<file path="src/rtl/fifo_write_adapter.sv">
// fifo_write_adapter
// Write-side ingress stage placed in front of async_fifo, in the write_clk domain.
// It turns an upstream valid/ready stream into async_fifo write strobes through a
// two-entry skid buffer. in_ready is a flop, so upstream never sees a path from
// fifo_full. New input is refused early once fifo_count reaches AF_THRESH. The
// block also keeps a wrapping count of written words and a saturating count of
// words discarded by flush.
module fifo_write_adapter #(
  parameter int DATA_WIDTH = 8,
  parameter int DEPTH      = 8,
  parameter int AF_THRESH  = 6,
  parameter int CNT_WIDTH  = 16
) (
  input  logic                    write_clk,
  input  logic                    write_reset_n,
  input  logic                    flush,
  input  logic                    in_valid,
  output logic                    in_ready,
  input  logic [DATA_WIDTH-1:0]   in_data,
  input  logic                    fifo_full,
  input  logic [$clog2(DEPTH):0]  fifo_count,
  output logic                    fifo_write_en,
  output logic [DATA_WIDTH-1:0]   fifo_write_data,
  output logic [CNT_WIDTH-1:0]    accepted_cnt,
  output logic [CNT_WIDTH-1:0]    dropped_cnt
);

  localparam int COUNT_WIDTH = $clog2(DEPTH) + 1;
  // AF_THRESH never exceeds DEPTH, so it always fits the occupancy width.
  localparam logic [COUNT_WIDTH-1:0] AF_LEVEL = COUNT_WIDTH'(AF_THRESH);

  // Number of words currently held. H is always the older word; S is used only
  // when both registers are full.
  typedef enum logic [1:0] {
    OCC_EMPTY = 2'd0,
    OCC_ONE   = 2'd1,
    OCC_TWO   = 2'd2
  } occ_e;

  occ_e                  occ_q, occ_d;
  logic [DATA_WIDTH-1:0] head_q, head_d;
  logic [DATA_WIDTH-1:0] skid_q, skid_d;
  logic                  in_ready_q, in_ready_d;
  logic [CNT_WIDTH-1:0]  accepted_q, accepted_d;
  logic [CNT_WIDTH-1:0]  dropped_q, dropped_d;

  logic                  push;
  logic                  pop;
  logic [1:0]            held_words;
  logic [CNT_WIDTH:0]    dropped_sum;

  // Handshakes. A flush cycle suppresses both the push and the pop.
  always_comb begin
    push = in_valid & in_ready_q & ~flush;
    pop  = (occ_q != OCC_EMPTY) & ~fifo_full & ~flush;
  end

  // Occupancy FSM and data movement. Order is kept strictly FIFO: S only ever
  // moves into H and is never presented to the FIFO directly.
  always_comb begin
    occ_d  = occ_q;
    head_d = head_q;
    skid_d = skid_q;
    if (flush) begin
      occ_d = OCC_EMPTY;
    end else begin
      case (occ_q)
        OCC_EMPTY: begin
          if (push) begin
            occ_d  = OCC_ONE;
            head_d = in_data;
          end
        end
        OCC_ONE: begin
          if (push && !pop) begin
            occ_d  = OCC_TWO;
            skid_d = in_data;
          end else if (pop && !push) begin
            occ_d = OCC_EMPTY;
          end else if (push && pop) begin
            head_d = in_data;
          end
        end
        OCC_TWO: begin
          // in_ready is low whenever the buffer is full, so no push here.
          if (pop) begin
            occ_d  = OCC_ONE;
            head_d = skid_q;
          end
        end
        default: begin
          occ_d = OCC_EMPTY;
        end
      endcase
    end
  end

  // Next in_ready. fifo_count lags the real occupancy by a cycle; the skid entry
  // absorbs the single word that can still arrive after the threshold is hit.
  always_comb begin
    in_ready_d = (occ_d != OCC_TWO) & (fifo_count < AF_LEVEL) & ~flush;
  end

  // Statistics: accepted wraps, dropped saturates at all-ones.
  always_comb begin
    case (occ_q)
      OCC_ONE: held_words = 2'd1;
      OCC_TWO: held_words = 2'd2;
      default: held_words = 2'd0;
    endcase
    dropped_sum = {1'b0, dropped_q} + (CNT_WIDTH+1)'(held_words);
    accepted_d  = pop ? accepted_q + 1'b1 : accepted_q;
    dropped_d   = dropped_q;
    if (flush) begin
      dropped_d = dropped_sum[CNT_WIDTH] ? {CNT_WIDTH{1'b1}} : dropped_sum[CNT_WIDTH-1:0];
    end
  end

  // State registers. Reset discards held words without counting them as dropped.
  always_ff @(posedge write_clk or negedge write_reset_n) begin
    if (!write_reset_n) begin
      occ_q      <= OCC_EMPTY;
      head_q     <= '0;
      skid_q     <= '0;
      in_ready_q <= 1'b0;
      accepted_q <= '0;
      dropped_q  <= '0;
    end else begin
      occ_q      <= occ_d;
      head_q     <= head_d;
      skid_q     <= skid_d;
      in_ready_q <= in_ready_d;
      accepted_q <= accepted_d;
      dropped_q  <= dropped_d;
    end
  end

  // Output mapping. The write strobe is combinational from fifo_full.
  always_comb begin
    in_ready        = in_ready_q;
    fifo_write_en   = pop;
    fifo_write_data = head_q;
    accepted_cnt    = accepted_q;
    dropped_cnt     = dropped_q;
  end

endmodule

</file>
<file path="config.mk">
export PLATFORM = asap7
export DESIGN_NAME = fifo_write_adapter
export DESIGN_NICKNAME = d
export VERILOG_FILES = /design/src/rtl/fifo_write_adapter.sv
export SDC_FILE = /design/constraint.sdc
export NUM_CORES = 1
export LEC_CHECK = 0
export ABC_AREA = 1
export BUFFER_PORTS_ARGS = -buffer_cell BUFx3_ASAP7_75t_R
export CAP_MARGIN = 5
export CORE_UTILIZATION = 33
export CORNER = TC
export DETAILED_ROUTE_END_ITERATION = 16
export GPL_TIMING_DRIVEN = 0
export PLACE_DENSITY = 0.64
export RECOVER_POWER = 25
export SLEW_MARGIN = 20
export SYNTH_ARGS = -nofsm -noshare
export SYNTH_HDL_FRONTEND = slang
export SYNTH_SLANG_ARGS = --single-unit
</file>
<file path="constraint.sdc">
# times in ps, capacitances in fF
create_clock -name write_clk -period 390 [get_ports write_clk]
set_clock_uncertainty 10 [all_clocks]
set_input_delay 39 -clock write_clk [delete_from_list [all_inputs] [get_ports write_clk]]
set_output_delay 39 -clock write_clk [all_outputs]
set_load 1 [all_outputs]
</file>
==> key figures, run 1 <==
Detailed routing
  • Initial DRC Count: 63
  • Wire per inst: 1.50 um
  • DRC Markers: 0
  • M4 wire length: 63 um
  • Vias per cell: around 5.6
  • First-pass DRT Iterations: 5
  • Wl on M2: between 300 and 400 um
  • M3 WL: around 370 um
  • Routed wire length: about 780 um
  • Vias: 2911
  • Antenna Nets Post-Route: 0

Timing
  • Rel. slew slack: between 20% and 30%
  • Setup tns final: 0 ps
  • Fin. Hold Viols: 0
  • Crit path time final: 316 ps
  • Worst slew pin tran: 228 ps
  • Final worst-path cycle share: 81.1%
  • Fin worst setup slack: about 74 ps
  • Fmax: 3160 MHz
  • Hold slack: 3.24 ps
  • Setup violations, final: 0
  • RSZ-0062 raised after global routing: false
  • Slew Viols, Final: 0

Global routing
  • Remaining global-route overflow: 0
  • Largest net degree at the start of global routing: 52
  • Vias in the first global route: 2816
  • First-pass GRT wire length: around 1.3 mm
  • Total GRT Usage: 5.61%

Clock network
  • H-tree depth: 2
  • CTS tree: done
  • Clk buf depth: 2
  • Worst-Skew Late Latency: 59 ps
  • Clock root buffer master: BUFx4
  • Cts repair resizes: 0
  • Clk sinks: 51
  • # Post-CTS Setup Buffers: 0
  • CTS Buf Count: 5
  • CTS clk-pin slew, worst paths: 28 ps

Power
  • Peak VDD IR: 2340 uV
  • Pwr Density: 7620 nW/um^2
  • P_leak: 42.2 nW

Yosys
  • Synth area leader: DFFASRHQNx1
  • Yosys cell types: 33
  • Sequential element share of the synthesized area: 44.6%
  • Post-synth top area share: 44.6%
  • Cell area after synthesis: 43.3 um^2
  • Synthesized instance count: 309
  • #FFs+latches synth: 51
  • Syn. warnings: 1
  • Largest cells by area after synthesis: DFFASRHQNx1, NOR2x1, XOR2x2, AO21x1, INVx1
  • Synthesized area per cell: ~0.14 um^2

Run status
  • Run status: finished, final reports clean

Final layout
  • Total area of sequential cells: 19.3 um^2
  • Area Overhead vs Synth: 26.3%
  • Commonest non-fill, non-tap cell in the layout: BUFx3
  • Diodes inserted: 0
  • Non-Filler Instances: approximately 520
  • Area occupied by multi-input gates: 20.4 um^2
  • Nets: 451
  • Fraction of layout cells with a size suffix above 1: 29.9%
  • Most frequent cells in the layout: BUFx3, DFFASRHQNx1, TIEHIx1, INVx1, NOR2x1
  • Fill count: 670

Setup path
  • Crit. End Element: flip-flop
  • Required time worst endpoint: ~420 ps
  • Critical Path Source Type: flip-flop
  • Setup CP Type: reg -> reg
  • Crit Path Max Fanout: 9
  • CP arrival: 347 ps

Placed design
  • Port bufs: 57
  • Place WS: 72.5 ps
  • Final GP Congestion: 0.538
  • Final HPWL DP: 602 um
  • Placed Instances: 500

Floorplan
  • Die area: 181 um^2
  • Ports: slightly below 60
  • Starting Density: approximately 34%
  • Floorplan die height: 13.5 um
  • Rows: 42
  • Core ar.: around 130 um^2
  • Die X-Extent: 13.5 um

Hold path
  • Min-delay worst type: in -> reg

Run
  • Max Cap Viol: 0
path summary, 6_finish.rpt:
path                                                    from                              to  slack [ps]  cells past startpoint
max in group asynchronous                      write_reset_n  fifo_write_data[7]$_DFFE_PN0P_         297                      2
worst min register to register  accepted_cnt[11]$_DFFE_PN0P_    accepted_cnt[11]$_DFFE_PN0P_          48                      1
worst max-delay path                      occ_q[0]$_DFF_PN0_      dropped_cnt[3]$_DFFE_PN0P_          74                      7
worst max register to register            occ_q[0]$_DFF_PN0_      dropped_cnt[3]$_DFFE_PN0P_          74                      7
min in group asynchronous                      write_reset_n     dropped_cnt[13]$_DFFE_PN0P_          30                      2
worst min-delay path                                   flush     dropped_cnt[10]$_DFFE_PN0P_           3                      3
timing repair:
item                                   CTS  global route
hold buffers                            11             0
setup endpoints to repair                0             0
endpoints found under the hold margin   60             0
cell type report:
class                      instances  area share, %
multi-input combinational        192           37.3
sequential                        51           35.4
buffer                             7           1.47
timing repair buffer              68           10.6
inverter                          58           5.01
clock buffer                       7           1.63
clock inverter                     1          0.133
tie                               51           4.08
tap                               84           4.48
flip-flops by register name, summed over array words and instances (netlist names):
name and cells:
accepted_cnt 16, in_ready 1, occ_q 2, dropped_cnt 16, skid_q 8, fifo_write_data 8
cells in the mapped netlist:
cell / number
DFFASRHQNx1: 51
INVx1: 49
NOR2x1: 49
AO21x1: 30
NAND2x1: 23
XOR2x2: 17
AND3x1: 10
AOI21x1: 10
NAND3x1: 8
OAI21x1: 8
INVx2: 6
OR3x1: 6
NAND2x2: 5
NOR2x2: 4
OA21x2: 4
AND2x2: 3
BUFx6f: 3
NOR3x1: 3
AO21x2: 2
AOI22x1: 2
BUFx3: 2
INVx3: 2
OR4x1: 2
AND2x4: 1
AND4x1: 1
AND5x1: 1
BUFx2: 1
BUFx4f: 1
INVx5: 1
MAJx2: 1
OA211x2: 1
TIEHIx1: 1
XOR2x1: 1
critical path: stages (launching register included):
cell	delay, ps
DFFASRHQNx1	92
INVx1	36
NAND3x1	20
AOI21x1	21
NAND3x1	29
OR3x1	36
BUFx3	31
NAND2x1	20
report_power, final:
part	leakage, nW	internal (W)	switching (W)
logic	31.8	0.0000720	0.0000709
registers	9.16	0.000162	0.0000188
clock network	1.22	0.0000437	0.0000493
total	42.2	0.000278	0.000139
through the flow:
step	utilization, %	power [W]	instance area [um^2]
6_report	42.3	0.000417	54.7
4_1_cts	42.3	0.000422	54.7
5_1_grt	42.3	0.000436	54.7
3_5_place_dp	41.0	0.000328	52.9
2_1_floorplan	-	0.000277	45.5
3_3_place_gp	41.0	0.000326	52.9
cell families after synthesis:
group	Yosys count	synth area share [%]
and+or+nand+nor	116	26.8
other	1	0.101
xor gates and xnor gates	18	6.70
buffers and inverters	65	8.18
AOI/OAI and AO/OA	57	13.3
adders and majority gates	1	0.303
DFF	51	44.6
per-layer routing:
| layer | GRT usage [%] | vias up | part of all wire [%] |
|---|---|---|---|
| M3 | 11.0 | 117 | 48 |
| M2 | 12.1 | 1604 | 40 |
| M4 | 2.15 | 36 | 8.1 |
| M5 | 2.20 | 0 | 4.5 |
| M1 | - | 1154 | - |
| M6 | 0 | 0 | 0 |
| M7 | 0 | - | 0 |
No activity file was read; power rests on OpenSTA's default activity.
==> run 2: changes to the inputs <==
--- a/config.mk
+++ b/config.mk
@@ -12,7 +12,7 @@
 export CORNER = TC
 export DETAILED_ROUTE_END_ITERATION = 16
 export GPL_TIMING_DRIVEN = 0
-export PLACE_DENSITY = 0.64
+export PLACE_DENSITY = 0.66
 export RECOVER_POWER = 25
 export SLEW_MARGIN = 20
 export SYNTH_ARGS = -nofsm -noshare
==> constraint.sdc (replaced) <==
# times in ps, capacitances in fF
create_clock -name write_clk -period 290 [get_ports write_clk]
set_clock_uncertainty 10 [all_clocks]
set_input_delay 29 -clock write_clk [delete_from_list [all_inputs] [get_ports write_clk]]
set_output_delay 29 -clock write_clk [all_outputs]
set_load 1 [all_outputs]
==> run 2 against run 1 <==
  * Register-to-register slack lost 65 ps
  * Total power grew 36%
  * Fmax is 12% higher
  * Non-clock buffer count rose by 31
  * Die area did not move
  * Routed wire length is 8.4% higher
  * Core utilization grew 2.2 points
  * Sequential power up 34%
  * Worst hold slack got worse by 0.86 ps
  * Critical endpoint is now dropped_cnt[11]$_DFFE_PN0P_
  * Largest cell class unchanged
  * Highest routed layer unchanged
==> key figures, run 2 (synthesis gave the netlist of run 1 again) <==
Hold path
  • Hold Path End: accepted_cnt[13]$_DFFE_PN0P_
  • Hold path cells: 4 (+1)
  • Min-delay worst type: in -> reg
  • Min-delay src: fifo_full

Setup path
  • Crit Path Max Fanout: 5 (-4)
  • CP cell instances: BUFx6f -> INVx2 -> NAND2x1 -> NOR2x1 -> OAI21x1 -> NOR2x1 -> NAND2x1 -> XOR2x2 -> NAND2x2
  • Required time worst endpoint: 323 ps (-98 ps)
  • Crit-path slowest cell: DFFASRHQNx1
  • Crit Reg-Reg Endpoint: dropped_cnt[11]$_DFFE_PN0P_
  • CP arrival: 314 ps (-33 ps)
  • R2R cell count: 9 (+2)
  • Critical Path Source Type: flip-flop
  • Launch point of the worst reg-to-reg path: occ_q[0]$_DFF_PN0_
  • Crit. End Element: flip-flop
  • Reg2reg setup slack: 8 ps (-65 ps)
  • Setup CP Type: reg -> reg
  • CP peak stage delay: 62 ps (-30 ps)

Detailed routing
  • Vias per cell: 5.66 (+1.0%)
  • Wl on M2: 335 um (+9.1%)
  • Initial DRC Count: 55 (-13%)
  • M3 WL: 402 um (+8.4%)
  • Routed wire length: 841 um (+8.4%)
  • Wire per inst: 1.53 um (+2.5%)
  • First-pass DRT Iterations: 4 (-1)
  • M4 wire length: 73 um (+16%)
  • Antenna Nets Post-Route: 0 (unchanged)
  • Vias: 3110 (+6.8%)
  • DRC Markers: 0 (unchanged)

Clock network
  • Clock root buffer master: BUFx4
  • H-tree depth: 2 (unchanged)
  • Clk sinks: 51 (unchanged)
  • Worst-Skew Late Latency: 59 ps (about the same)
  • CTS clk-pin slew, worst paths: 27 ps (about the same)
  • CTS Buf Count: 5 (unchanged)
  • Clk buf depth: 2 (unchanged)
  • CTS tree: done

Final layout
  • Total area of sequential cells: 19.3 um^2 (unchanged)
  • Area occupied by multi-input gates: 20.5 um^2 (+0.64%)
  • Nets: 482 (+6.9%)
  • Fill count: 681 (+1.6%)
  • Area Overhead vs Synth: 32.8%
  • Commonest non-fill, non-tap cell in the layout: BUFx3
  • Most frequent cells in the layout: BUFx3, DFFASRHQNx1, TIEHIx1, NOR2x1, INVx1
  • Final Cell Area: 57.5 um^2 (+5.1%)
  • Diodes inserted: 0 (unchanged)
  • Final core utilization: 44.5% (+2.2 points)
  • Fraction of layout cells with a size suffix above 1: 34.8% (+5.0 points)

Timing
  • Fin worst setup slack: 8.35 ps (-65.3 ps)
  • Setup violations, final: 0 (unchanged)
  • RSZ-0062 raised after global routing: true
  • Fin. Hold Viols: 0 (unchanged)
  • Slew Viols, Final: 0 (unchanged)
  • Worst slew pin tran: 219 ps (-9.78 ps)
  • Fmax: 3550 MHz (+12%)
  • Setup tns final: 0 ps (unchanged)
  • Final worst-path cycle share: 97.1% (+16 points)
  • Crit path time final: 282 ps (-34.7 ps)
  • Rel. slew slack: 31.7% (+3.1 points)

Placed design
  • Final GP Congestion: 0.537 (-0.15%)
  • Post-place instance area: 52.9 um^2 (about the same)
  • Place WS: -24.5 ps (-97.0 ps)
  • Final HPWL DP: 625 um (+3.9%)
  • Port bufs: 57 (unchanged)

Power
  • Peak VDD IR: 2920 uV (+25%)
  • Overall Power: 0.000569 W (+36%)
  • P_leak: 47.3 nW (+12%)
  • Pwr Density: 9890 nW/um^2 (+30%)

Global routing
  • Vias in the first global route: 2910 (+3.3%)
  • Remaining global-route overflow: 0 (unchanged)
  • First-pass GRT wire length: 1.38 mm (+5.4%)
  • Total GRT Usage: 5.91% (+0.30 points)
  • Largest net degree at the start of global routing: 49 (-5.8%)

Run status
  • Run status: finished, final reports clean

Floorplan
  • Ports: 59 (unchanged)
  • Die area: 181 um^2 (unchanged)
  • Core ar.: 129 um^2 (unchanged)
  • Die X-Extent: 13.5 um (unchanged)
  • Floorplan die height: 13.5 um (unchanged)
  • Rows: 42 (unchanged)
  • Starting Density: 33.5% (unchanged)

Run
  • Max Cap Viol: 0 (unchanged)
run 2: per-stage QoR:
stage                     instances  hold WS [ps]
final                           549          2.38
after global routing            549          1.48
after CTS                       532         0.674
after detailed placement        500          44.2
after global placement          500          44.4
after floorplan                 359         -2.16
run 2: final cells by class:
cell class | instances | share of cell area, %
timing repair buffer | 100 | 14.8
sequential | 51 | 33.6
tap | 84 | 4.26
buffer | 6 | 1.34
tie | 51 | 3.88
clock buffer | 7 | 1.55
inverter | 58 | 4.84
multi-input combinational | 192 | 35.7
run 2: worst max path at each step:
stage                             from                        endpoint  slack [ps]
floorplan           occ_q[0]$_DFF_PN0_     dropped_cnt[11]$_DFFE_PN0P_          -2
global placement    occ_q[0]$_DFF_PN0_     dropped_cnt[11]$_DFFE_PN0P_         -25
detailed placement  occ_q[0]$_DFF_PN0_     dropped_cnt[11]$_DFFE_PN0P_         -25
CTS                 occ_q[1]$_DFF_PN0_  fifo_write_data[7]$_DFFE_PN0P_          -1
global route        occ_q[0]$_DFF_PN0_     dropped_cnt[11]$_DFFE_PN0P_          -1
finish              occ_q[0]$_DFF_PN0_     dropped_cnt[11]$_DFFE_PN0P_           8
run 2: worst max-delay path, delay by kind of cell (launching register included):
family                    cells  cell delay [ps]
and+or+nand+nor               5               96
DFF                           1               62
buffers and inverters         2               37
xor gates and xnor gates      1               33
AOI/OAI and AO/OA             1               26
run 2: timing repair:
action / CTS / global route
hold buffers: 23 / 0
pin swaps: 1 / 10
setup endpoints to repair: 27 / 15
setup buffers: 2 / 18
resized for setup: 1 / 4
endpoints found under the hold margin: 61 / 0
run 2: where the power goes:
group | internal, W | switching, W
combinational | 0.000104 | 0.000101
sequential | 0.000218 | 0.0000251
clock | 0.0000574 | 0.0000641
total | 0.000379 | 0.000190
run 2: metal layers:
metal	GRT usage [%]	part of all wire (%)
M6	0	0
M4	1.95	8.7
M3	11.6	48
M5	2.09	3.4
M7	0	0
M2	13.3	40
